### src/rtl/lm_sm_seq_pkg.sv
// Shared definitions for the load/store-multiple sequencer:
// FSM state encoding and the data, address, mask and index widths.
package lm_sm_seq_pkg;

    localparam int unsigned IDX_W  = 3;
    localparam int unsigned MASK_W = 8;
    localparam int unsigned DATA_W = 16;
    localparam int unsigned ADDR_W = 16;
    localparam int unsigned CNT_W  = 4;

    typedef enum logic [2:0] {
        IDLE,
        SCAN,
        MEM,
        WB,
        DONE
    } lmsm_state_t;

endpackage

### src/rtl/lm_sm_seq_prio_enc.sv
// Lowest-set-bit priority encoder: idx is the position of the least
// significant set bit of req; valid is low when req is all zeros.
module lmsm_prio_enc8
    import lm_sm_seq_pkg::*;
(
    input  logic [MASK_W-1:0] req,
    output logic [IDX_W-1:0]  idx,
    output logic              valid
);

    // Scan upward and keep only the first hit.
    always_comb begin
        idx   = '0;
        valid = 1'b0;
        for (int unsigned i = 0; i < MASK_W; i++) begin
            if (req[i] && !valid) begin
                idx   = IDX_W'(i);
                valid = 1'b1;
            end
        end
    end

endmodule

### src/rtl/lm_sm_seq.sv
// Load/store-multiple sequencer. Walks a register bitmap in ascending
// index order, issuing one memory transfer per selected register at
// consecutive addresses spaced by ADDR_STEP.
// Optional feature: define LMSM_XFER_COUNT_EN to add the xfer_count output
// (registers completed in the current/most recent transfer).
module lm_sm_seq
    import lm_sm_seq_pkg::*;
#(
    parameter logic [ADDR_W-1:0] ADDR_STEP = 16'd1
) (
    input  logic              clk,
    input  logic              reset,
    input  logic              start,
    input  logic              is_store,
    input  logic [MASK_W-1:0] mask,
    input  logic [ADDR_W-1:0] base_addr,
    output logic              busy,
    output logic              done,
    output logic              mem_req,
    output logic              mem_we,
    output logic [ADDR_W-1:0] mem_addr,
    output logic [DATA_W-1:0] mem_wr_data,
    input  logic              mem_ack,
    input  logic [DATA_W-1:0] mem_rd_data,
    output logic [IDX_W-1:0]  rf_read_add,
    input  logic [DATA_W-1:0] rf_rd_data,
    output logic              rf_write_n,
    output logic [IDX_W-1:0]  rf_write_select,
    output logic [DATA_W-1:0] rf_wr_data
`ifdef LMSM_XFER_COUNT_EN
    ,
    output logic [CNT_W-1:0]  xfer_count
`endif
);

    lmsm_state_t       state_q, state_d;
    logic [MASK_W-1:0] rem_mask_q, rem_mask_d;
    logic [ADDR_W-1:0] cur_addr_q, cur_addr_d;
    logic              op_q, op_d;
    logic [IDX_W-1:0]  idx_q, idx_d;
    logic [DATA_W-1:0] wr_data_q, wr_data_d;

    logic [IDX_W-1:0]  enc_idx;
    logic              enc_valid;
    logic              load_op;
    logic              advance;

    lmsm_prio_enc8 u_prio_enc (
        .req   (rem_mask_q),
        .idx   (enc_idx),
        .valid (enc_valid)
    );

    // Register update for FSM state and transfer context.
    always_ff @(posedge clk) begin
        if (reset) begin
            state_q    <= IDLE;
            rem_mask_q <= '0;
            cur_addr_q <= '0;
            op_q       <= 1'b0;
            idx_q      <= '0;
            wr_data_q  <= '0;
        end else begin
            state_q    <= state_d;
            rem_mask_q <= rem_mask_d;
            cur_addr_q <= cur_addr_d;
            op_q       <= op_d;
            idx_q      <= idx_d;
            wr_data_q  <= wr_data_d;
        end
    end

    // Next-state, context updates and per-state outputs.
    always_comb begin
        state_d         = state_q;
        rem_mask_d      = rem_mask_q;
        cur_addr_d      = cur_addr_q;
        op_d            = op_q;
        idx_d           = idx_q;
        wr_data_d       = wr_data_q;
        load_op         = 1'b0;
        advance         = 1'b0;

        busy            = (state_q != IDLE);
        done            = 1'b0;
        mem_req         = 1'b0;
        mem_we          = 1'b0;
        mem_addr        = '0;
        mem_wr_data     = '0;
        rf_read_add     = '0;
        rf_write_n      = 1'b1;
        rf_write_select = '0;
        rf_wr_data      = '0;

        case (state_q)
            IDLE: begin
                if (start) begin
                    load_op = 1'b1;
                    state_d = SCAN;
                end
            end
            SCAN: begin
                if (!enc_valid) begin
                    state_d = DONE;
                end else begin
                    idx_d   = enc_idx;
                    state_d = MEM;
                end
            end
            MEM: begin
                mem_req     = 1'b1;
                mem_we      = op_q;
                mem_addr    = cur_addr_q;
                rf_read_add = idx_q;
                mem_wr_data = rf_rd_data;
                if (mem_ack) begin
                    if (op_q) begin
                        advance = 1'b1;
                        state_d = SCAN;
                    end else begin
                        wr_data_d = mem_rd_data;
                        state_d   = WB;
                    end
                end
            end
            WB: begin
                rf_write_n      = 1'b0;
                rf_write_select = idx_q;
                rf_wr_data      = wr_data_q;
                advance         = 1'b1;
                state_d         = SCAN;
            end
            DONE: begin
                done    = 1'b1;
                state_d = IDLE;
            end
            default: state_d = IDLE;
        endcase

        // A register completes either on a store ack or on its load write-back.
        if (load_op) begin
            rem_mask_d = mask;
            cur_addr_d = base_addr;
            op_d       = is_store;
        end
        if (advance) begin
            rem_mask_d[idx_q] = 1'b0;
            cur_addr_d        = cur_addr_q + ADDR_STEP;
        end
    end

`ifdef LMSM_XFER_COUNT_EN
    logic [CNT_W-1:0] cnt_q;

    // Completed-register counter, cleared on each accepted start.
    always_ff @(posedge clk) begin
        if (reset) begin
            cnt_q <= '0;
        end else if (load_op) begin
            cnt_q <= '0;
        end else if (advance) begin
            cnt_q <= cnt_q + 4'd1;
        end
    end

    assign xfer_count = cnt_q;
`endif

endmodule
### config.mk
export PLATFORM = ihp-sg13g2
export DESIGN_NAME = lm_sm_seq
export DESIGN_NICKNAME = d
export VERILOG_FILES = /design/src/rtl/lm_sm_seq_pkg.sv /design/src/rtl/lm_sm_seq_prio_enc.sv /design/src/rtl/lm_sm_seq.sv
export SDC_FILE = /design/constraint.sdc
export NUM_CORES = 1
export LEC_CHECK = 0
export BUFFER_PORTS_ARGS = -buffer_cell sg13g2_buf_2
export CORE_UTILIZATION = 55
export DETAILED_ROUTE_END_ITERATION = 8
export PLACE_DENSITY = 0.91
export SETUP_SLACK_MARGIN = 0.05
export SLEW_MARGIN = 20
export SYNTH_ARGS = -nofsm -noshare
export SYNTH_HDL_FRONTEND = slang
export SYNTH_HIERARCHICAL = 1
export SYNTH_SLANG_ARGS = --single-unit
### constraint.sdc
create_clock -name clk -period 1.55 [get_ports clk]
set_input_delay 0.31 -clock clk [delete_from_list [all_inputs] [get_ports clk]]
set_output_delay 0.31 -clock clk [all_outputs]
set_load 0.01 [all_outputs]
[After elaboration in Yosys (flattened, before gate mapping)]
Index checks and enable logic that the tools add are counted.
Word-level totals
  register bits after elaboration: 47
  input bits: 61
  output and inout bits: 59
  logic and storage cells: 79
Cells by class
  add/subtract/negate cells: 1
  order comparisons: 2
  equality and inequality tests: 6
  mux-type cells: 40
  bitwise operators: 3
  reduce and logical (&&, ||, !) cells: 21
Operators by type and width (count)
  $mux 16: 5
  $mux 3: 9
  $mux 1: 18
  $add 16x1->16 const B: 1
  $mux 8: 2
  $pmux 3 s4: 1
  $and 8x8->8: 1
  $logic_and 1x1->1: 8
  $not 8->8: 1
  $logic_not 1->1: 7
  $eq 3x2->1 const B: 2
  $mux 2: 3
  $lt 3x4->1 const B: 1
  $ne 2x2->1 const B: 2
  $reduce_and 2->1: 2
  $demux 1 s3: 1
  $eq 3x1->1 const B: 1
  $eq 3x3->1 const B: 1
  $ge 3x1->1 const B: 1
  $logic_not 3->1: 1
  $reduce_and 3->1: 1
  $reduce_bool 3->1: 1
  $pmux 1 s2: 1
  $reduce_bool 2->1: 1
  $not 1->1: 1

[Depth between registers and ports, before layout]
Gate-level depths: netlist (run 1).
  word-level depth: 24
  mapped depth: 7

[Cells and area by module]
Netlist (run 1), hierarchy kept.
Modules (own cells, without submodules)
  lm_sm_seq: instances 1, cells an instance 361, area an instance 5252.2 sq um, seq. area each 2302.5 sq um
  lmsm_prio_enc8: instances 1, cells an instance 16, area an instance 154.2 sq um, seq. area each 0.0 sq um

[Worst setup path before layout (run 1)]
OpenSTA, ideal clock, no wires.
  path kind: reg2out
  start point: register state_q[1]
  end point: output mem_we
  data arrival time: 884 ps
  data required time: 1240 ps
  path slack: 356 ps
  stages on the path, launching flop included: 6
  buffers on the path: 2
  cell sequence: dfrbpq_1 -> nand2b_1 -> buf_4 -> nor2_1 -> buf_1 -> and2_1
On the way
  cells in the longest elaborated chain, start to end: 2
Ends and longest elaborated chain
  start: declaration: RTL line lm_sm_seq.sv:36  | lmsm_state_t state_q, state_d;
  start signal: assignment: RTL line lm_sm_seq.sv:64  | state_q <= state_d;
  $eq 3x2->1: RTL line lm_sm_seq.sv:95  | case (state_q)
  $mux 1: RTL line lm_sm_seq.sv:95
  end: declaration: RTL line lm_sm_seq.sv:20  | output logic mem_we,
No other way between the ends.

[Worst setup path after layout (run 1)]
  start point: register state_q[1]
  end point: output mem_addr[4]
On the way
  cells in the longest elaborated chain, start to end: 2
Ends and longest elaborated chain
  $eq 3x2->1: RTL line lm_sm_seq.sv:95
  $mux 16: RTL line lm_sm_seq.sv:95
  end: declaration: RTL line lm_sm_seq.sv:21  | output logic [ADDR_W-1:0] mem_addr,
No other way between the ends.

==> reports/results.txt, run 1 <==
Synthesis-to-layout area growth -> 29.8%
CP max stage delay -> 0.23 ns
Max-slew headroom -> 0.836
Worst min path class -> in -> reg
Synth top area cells -> dfrbpq_1, and2_1, nand2_1
# IOs -> 120
P_int -> 2.10 mW
Most used DFF post-synth -> dfrbpq_1
Critical-path top delay cell -> dfrbpq_2
WP buf/inv -> 3
Final core utilization -> 0.751
H-tree depth -> 3
Clk pwr share -> 0.185
Sequential Power Share -> 0.676
Worst clock skew -> 0.0121 ns
Antenna violations before repair -> 0
Clock Pin Slew Worst Setup and Hold Paths -> 0.05 ns
Period utilisation layout -> 0.916
Fin area -> 7020 sq um
Metal4 Resource Use GR -> 0.00548
Final antenna-violating net count -> 0
Pleak -> 182 nW
Tapcells -> 0
Pwr/cell area -> 377 nW/um^2
Die Ht -> 134 um
Area leader, netlist -> dfrbpq_1
Crit path launch type -> flip-flop
Critical path's most frequent cell -> buf_2
Seq/Total Area, Yosys -> 0.426
Area fraction of the dominant cell type after synthesis -> 0.426
GRT Total Usage -> 0.105
Final net count -> 627
Die width -> 134 um
Setup TNS Final -> 0 ns
Starting Density -> 0.579
CTS max path bufs -> 2
Critical path class -> reg -> out
Post-Syn Area -> 5410 sq um
Syn Area/Cell -> 14.3 sq um
IO buf count -> 119
Top-count cell post-synth -> and2_1
Max-capacitance violation count -> 0
Critical Path Fanout Max -> 8
Hold_buf cts -> 0
Top cell family by delay on the critical path -> buffers and inverters
TritonCTS clock tree -> built
Num rows -> 25
Unique masters post-synth -> 34
Synth warn -> 4
Synthesized instance count -> 377
Non-filler cells in the finished layout -> 565
Pre-antenna DRT Iters -> 5
Hold_sp -> mem_rd_data[6]
Clk Latency, worst-skew pair -> 0.24 ns
Max Clock Freq -> 0.704 GHz
CTS Sinks -> 47
Placed Cells -> 551
Synth Register Bits -> 47
Min Hold Slack -> 0.246 ns
Power, Total -> 2.65 mW
Crit path capture type -> output pin
Core area -> 9340 sq um
Largest net degree at the start of global routing -> 9
Max-fanout violation count -> 0
Critical Path Start -> state_q[1]$_SDFFE_PP0P_
Unrepaired setup endpoints after global routing -> true
Ant diodes -> 0
Hold Fails Final Rpt -> 0
Vias in the first global route -> 3,180
Worst Setup Slack, final -> 0.130 ns
Grt Metal2 use -> 0.277
First-pass GRT wire length -> 21,200 um
Pre-CTS setup slack -> 0.184 ns
Peak VDD IR -> 8.88 mV
Minimum clock period -> 1.42 ns
Net Switching -> 547 uW
Comb power frac -> 0.139
Total CTS buffers -> 9
Crit path cell chain -> nand2b_1 > buf_1 > buf_2 > nor3_1 > buf_2
Slew Viols, Final -> 0
Sw Ratio -> 0.207
Vias per cell -> 5.79
Worst path required time -> 1.24 ns
RD Place Congestion -> 0.509
Layout cell share with drive strength beyond 1 -> 0.274
Final setup vio count -> 0
WL final -> 13,800 um
DR vias -> 3,271
Total grt overflow -> 0
Die area -> 18,000 sq um
Status -> completed
Most instantiated cells after synthesis -> and2_1, nand2_1, dfrbpq_1
DR DRC count -> 0
Metal3 Use GR -> 0.153
CP Data Arrival Time -> 1.11 ns
DP HPWL -> 11,300 um
Placed Area -> 6820 sq um
Top Usage Layer GRT -> Metal2
Iter 0 DRT Violations -> 360
Slew @ Worst Pin -> 0.412 ns
Crit Reg-Reg Startpoint -> state_q[0]$_SDFFE_PP0P_
Clk root buf -> buf_4
Routed WL per cell -> 24.4 um
[tightest hold or removal path, delay by kind of cell]
kind | cells | cell delay [ns]
AO/OA/AOI/OAI | 1 | 0.04
AND/OR/NAND/NOR | 1 | 0.03
buffers and inverters | 1 | 0.06
[logic make-up (layout without fill, tap and decap cells)]
group / count (synthesis) / in the layout / share of synthesized area
buf+inv: 44 / 186 / 0.0678
compound gates: 67 / 67 / 0.123
xor+xnor: 1 / 1 / 0.00268
mux: 2 / 2 / 0.00705
simple gates: 215 / 215 / 0.372
flops: 47 / 47 / 0.426
other cells: 1 / 47 / 0.00134
[layout make-up]
type                       instances  area, sq um
clock buffer                       9          131
clock inverter                     1         5.44
fill                             431         2330
inverter                          17         98.0
multi-input combinational        285         2740
sequential                        47         2310
tie                               47          341
timing repair buffer             159         1390
[power groups by stage]
stage	Clock [mW]	Sequential, mW	Combinational, mW
2_1_floorplan	0	1.78	0.239
3_3_place_gp	0	1.80	0.337
3_5_place_dp	0	1.81	0.351
4_1_cts	0.500	1.79	0.354
5_1_grt	0.548	1.79	0.406
6_report	0.490	1.79	0.368
[worst paths after layout]
check / to / depth (start not counted) / slack, ns
worst max-delay path: mem_addr[4] / 5 / 0.13
worst min-delay path: wr_data_q[6]$_SDFFE_PP0P_ / 3 / 0.25
worst max register to register: cur_addr_q[12]$_SDFFE_PP0P_ / 5 / 0.17
worst min register to register: state_q[0]$_SDFFE_PP0P_ / 1 / 0.30
[flip-flops by register name (all words and copies together), names as in the netlist]
name	cells
cur_addr_q	16
wr_data_q	16
rem_mask_q	8
idx_q	3
state_q	3
op_q	1
[cell usage in the layout (no fill, tap or decap), types with 3 or more instances in the layout]
cell      netlist  layout
buf_2           5     128
and2_1         52      52
nand2_1        48      48
tiehi           1      47
dfrbpq_1       47      44
a21oi_1        33      33
buf_1          17      30
nor2_1         27      26
nor3_1         23      23
inv_1          16      17
a22oi_1        15      15
o21ai_1        13      13
nor4_1         12      12
buf_4           2      10
and3_1          8       8
nand3_1         7       7
nand4_1         7       7
nand2b_1        7       6
and4_1          5       5
nor4_2          5       5
a221oi_1        5       5
or4_1           4       4
nor2_2          2       3
nor2b_1         3       3
dfrbpq_2        0       3
[timing repair]
item | in CTS | in global routing
endpoints found under the hold margin | 0 | 0
pin swaps | 0 | 1
endpoints found under the setup margin | 32 | 40
cloned | 0 | 0
resized for setup | 4 | 9
setup buffers | 0 | 4
[layer usage]
metal | up-vias | routed length [um]
Metal1 | 1673 | -
Metal2 | 1423 | 7120
Metal3 | 168 | 5800
Metal4 | 7 | 848
Metal5 | - | 26
(Power assumes the default switching activity.)
==> inputs of run 2 (changes only) <==
CTS_BUF_LIST = sg13g2_buf_8   (was not set)
SYNTH_HIERARCHICAL = not set   (was 1)
==> run 2 against run 1 <==
Against the previous run:
- count of clock-buffer cells in the layout did not move
- setup slack improved by 0.042 ns
- highest routed layer unchanged
- first-iteration DRC count decreased by 1.4%
==> reports/results.txt, run 2 <==
Status -> completed
Placed Cells -> 542
DP HPWL -> 11,000 um
DR vias -> 3,216
Ant diodes -> 0
Worst Setup Slack, final -> 0.172 ns
Area leader, netlist -> dfrbpq_1
Synthesis-to-layout area growth -> 30.7%
Final antenna-violating net count -> 0
Total grt overflow -> 0
Die width -> 134 um
Most used DFF post-synth -> dfrbpq_1
Crit path capture type -> output pin
Placed Area -> 6800 sq um
Metal2 WL -> 6860 um
Peak VDD IR -> 3.79 mV
Final net count -> 614
Syn Area/Cell -> 14.5 sq um
Worst min path class -> reg -> reg
Fillcell total -> 454
Max-fanout violation count -> 0
Unique masters post-synth -> 31
Seq/Total Area, Yosys -> 0.428
WL final -> 13,400 um
Largest registers -> cur_addr_q (16), wr_data_q (16), rem_mask_q (8)
Unrepaired setup endpoints after global routing -> false
Clk root buf -> buf_8
Synth Register Bits -> 47
Die Ht -> 134 um
Synthesized instance count -> 372
Tapcells -> 0
Core area -> 9300 sq um
H-tree depth -> 3
Routed WL per cell -> 24.4 um
Final core utilization -> 0.756
Period utilisation layout -> 0.889
Worst path required time -> 1.24 ns
Pwr/cell area -> 409 nW/um^2
Max-capacitance violation count -> 0
Starting Density -> 0.578
Clk Latency, worst-skew pair -> 0.17 ns
Metal3 routed WL -> 5660 um
Post-Syn Area -> 5380 sq um
Vias per cell -> 5.83
Setup TNS Final -> 0 ns
Largest net degree at the start of global routing -> 9
Area fraction of the dominant cell type after synthesis -> 0.428
Die area -> 17,900 sq um
WL Metal4 -> 914 um
Pre-antenna DRT Iters -> 4
Post-cts gate resize count -> 2
TritonCTS clock tree -> built
Total CTS buffers -> 9
CP Data Arrival Time -> 1.07 ns
CTS max path bufs -> 2
Top-count cell post-synth -> and2_1
Slew Viols, Final -> 0
Pleak -> 176 nW
Max Clock Freq -> 0.726 GHz
RD Place Congestion -> 0.564
Synth top area cells -> dfrbpq_1, and2_1, nand2_1
# IOs -> 120
Num rows -> 25
Hold_buf cts -> 0
Most common cell after layout, fill and taps aside -> buf_2
Crit path launch type -> flip-flop
Final setup vio count -> 0
Worst clock skew -> 0.00577 ns
First-pass GRT wire length -> 21,000 um
Uppermost layer routed -> Metal5
Non-filler cells in the finished layout -> 552
Clock Pin Slew Worst Setup and Hold Paths -> 0.03 ns
DR DRC count -> 0
Iter 0 DRT Violations -> 355
Most frequent cells in the layout -> buf_2, and2_1, tiehi
Fin area -> 7030 sq um
Most instantiated cells after synthesis -> and2_1, dfrbpq_1, nand2_1
Synth warn -> 1
Layout cell share with drive strength beyond 1 -> 0.277
Critical Path Fanout Max -> 8
Vias in the first global route -> 3,210
Slew @ Worst Pin -> 0.407 ns
Post-CTS Repair Setup Buffers -> 0
Max-slew headroom -> 0.838
GRT Total Usage -> 0.104
IO buf count -> 119
CTS Sinks -> 47
Minimum clock period -> 1.38 ns
Pre-CTS setup slack -> 0.193 ns
Antenna violations before repair -> 0
Hold Fails Final Rpt -> 0
Critical path class -> reg -> out
## run 2: changes by cell type in the layout (fill, tap and decap cells not counted), sizes merged, moves of 3 or more
| cell | before | now |
|---|---|---|
| a221oi | 5 | 10 |
| and2 | 52 | 60 |
| and4 | 5 | 1 |
| buf | 168 | 161 |
| nand2 | 48 | 44 |
| nand2b | 7 | 4 |
| nand3b | 1 | 6 |
| nand4 | 7 | 2 |
| nor2 | 29 | 33 |
| nor3 | 24 | 19 |
| nor4 | 17 | 22 |
| o21ai | 13 | 8 |
## run 2: final cells by class
cell class,instances,area (sq um),share of cell area
Clock buffer,9,212,0.0302
Multi-Input combinational cell,280,2750,0.391
Inverter,16,88.9,0.0126
Tie cell,47,341,0.0485
Clock inverter,1,5.44,0.000774
Sequential cell,47,2310,0.328
Timing Repair Buffer,152,1330,0.189
## run 2: worst paths after layout
| kind | start | to | slack, ns | cells after the start |
|---|---|---|---|---|
| setup / recovery | state_q[2]$_SDFFE_PP0P_ | mem_wr_data[1] | 0.17 | 6 |
| setup reg to reg | cur_addr_q[3]$_SDFFE_PP0P_ | cur_addr_q[8]$_SDFFE_PP0P_ | 0.23 | 4 |
| hold / removal | wr_data_q[10]$_SDFFE_PP0P_ | wr_data_q[10]$_SDFFE_PP0P_ | 0.30 | 2 |
| hold reg to reg | wr_data_q[10]$_SDFFE_PP0P_ | wr_data_q[10]$_SDFFE_PP0P_ | 0.30 | 2 |
## run 2: routing by layer
layer,GRT usage,vias to the layer above
Metal3,0.152,156
Metal1,-,1634
Metal4,0.00867,2
Metal2,0.271,1424
Metal5,0,-
## run 2: power by group
group,switching (mW),internal (mW)
sequential,0.0587,1.74
clock,0.302,0.429
combinational,0.202,0.147
## run 2: cells by family after synthesis
| family | count (synthesis) | synth area share |
|---|---|---|
| simple gates | 214 | 0.383 |
| compound gates | 66 | 0.127 |
| flops | 47 | 0.428 |
| buf+inv | 44 | 0.0607 |
| other cells | 1 | 0.00135 |
## run 2: worst max-delay path, cell delays in order, from the launching register on
cell and delay (ns):
dfrbpq_2 0.22, nor2_2 0.09, and2_2 0.16, buf_2 0.12
buf_2 0.12, and2_1 0.10, buf_2 0.09
## run 2: metrics by stage
| step | hold slack [ns] | power (mW) |
|---|---|---|
| 2_1_floorplan | 0.277 | 2.01 |
| 5_1_grt | 0.301 | 2.98 |
| 4_1_cts | 0.298 | 2.88 |
| 3_5_place_dp | 0.290 | 2.15 |
| 6_report | 0.297 | 2.88 |
| 3_3_place_gp | 0.285 | 2.13 |
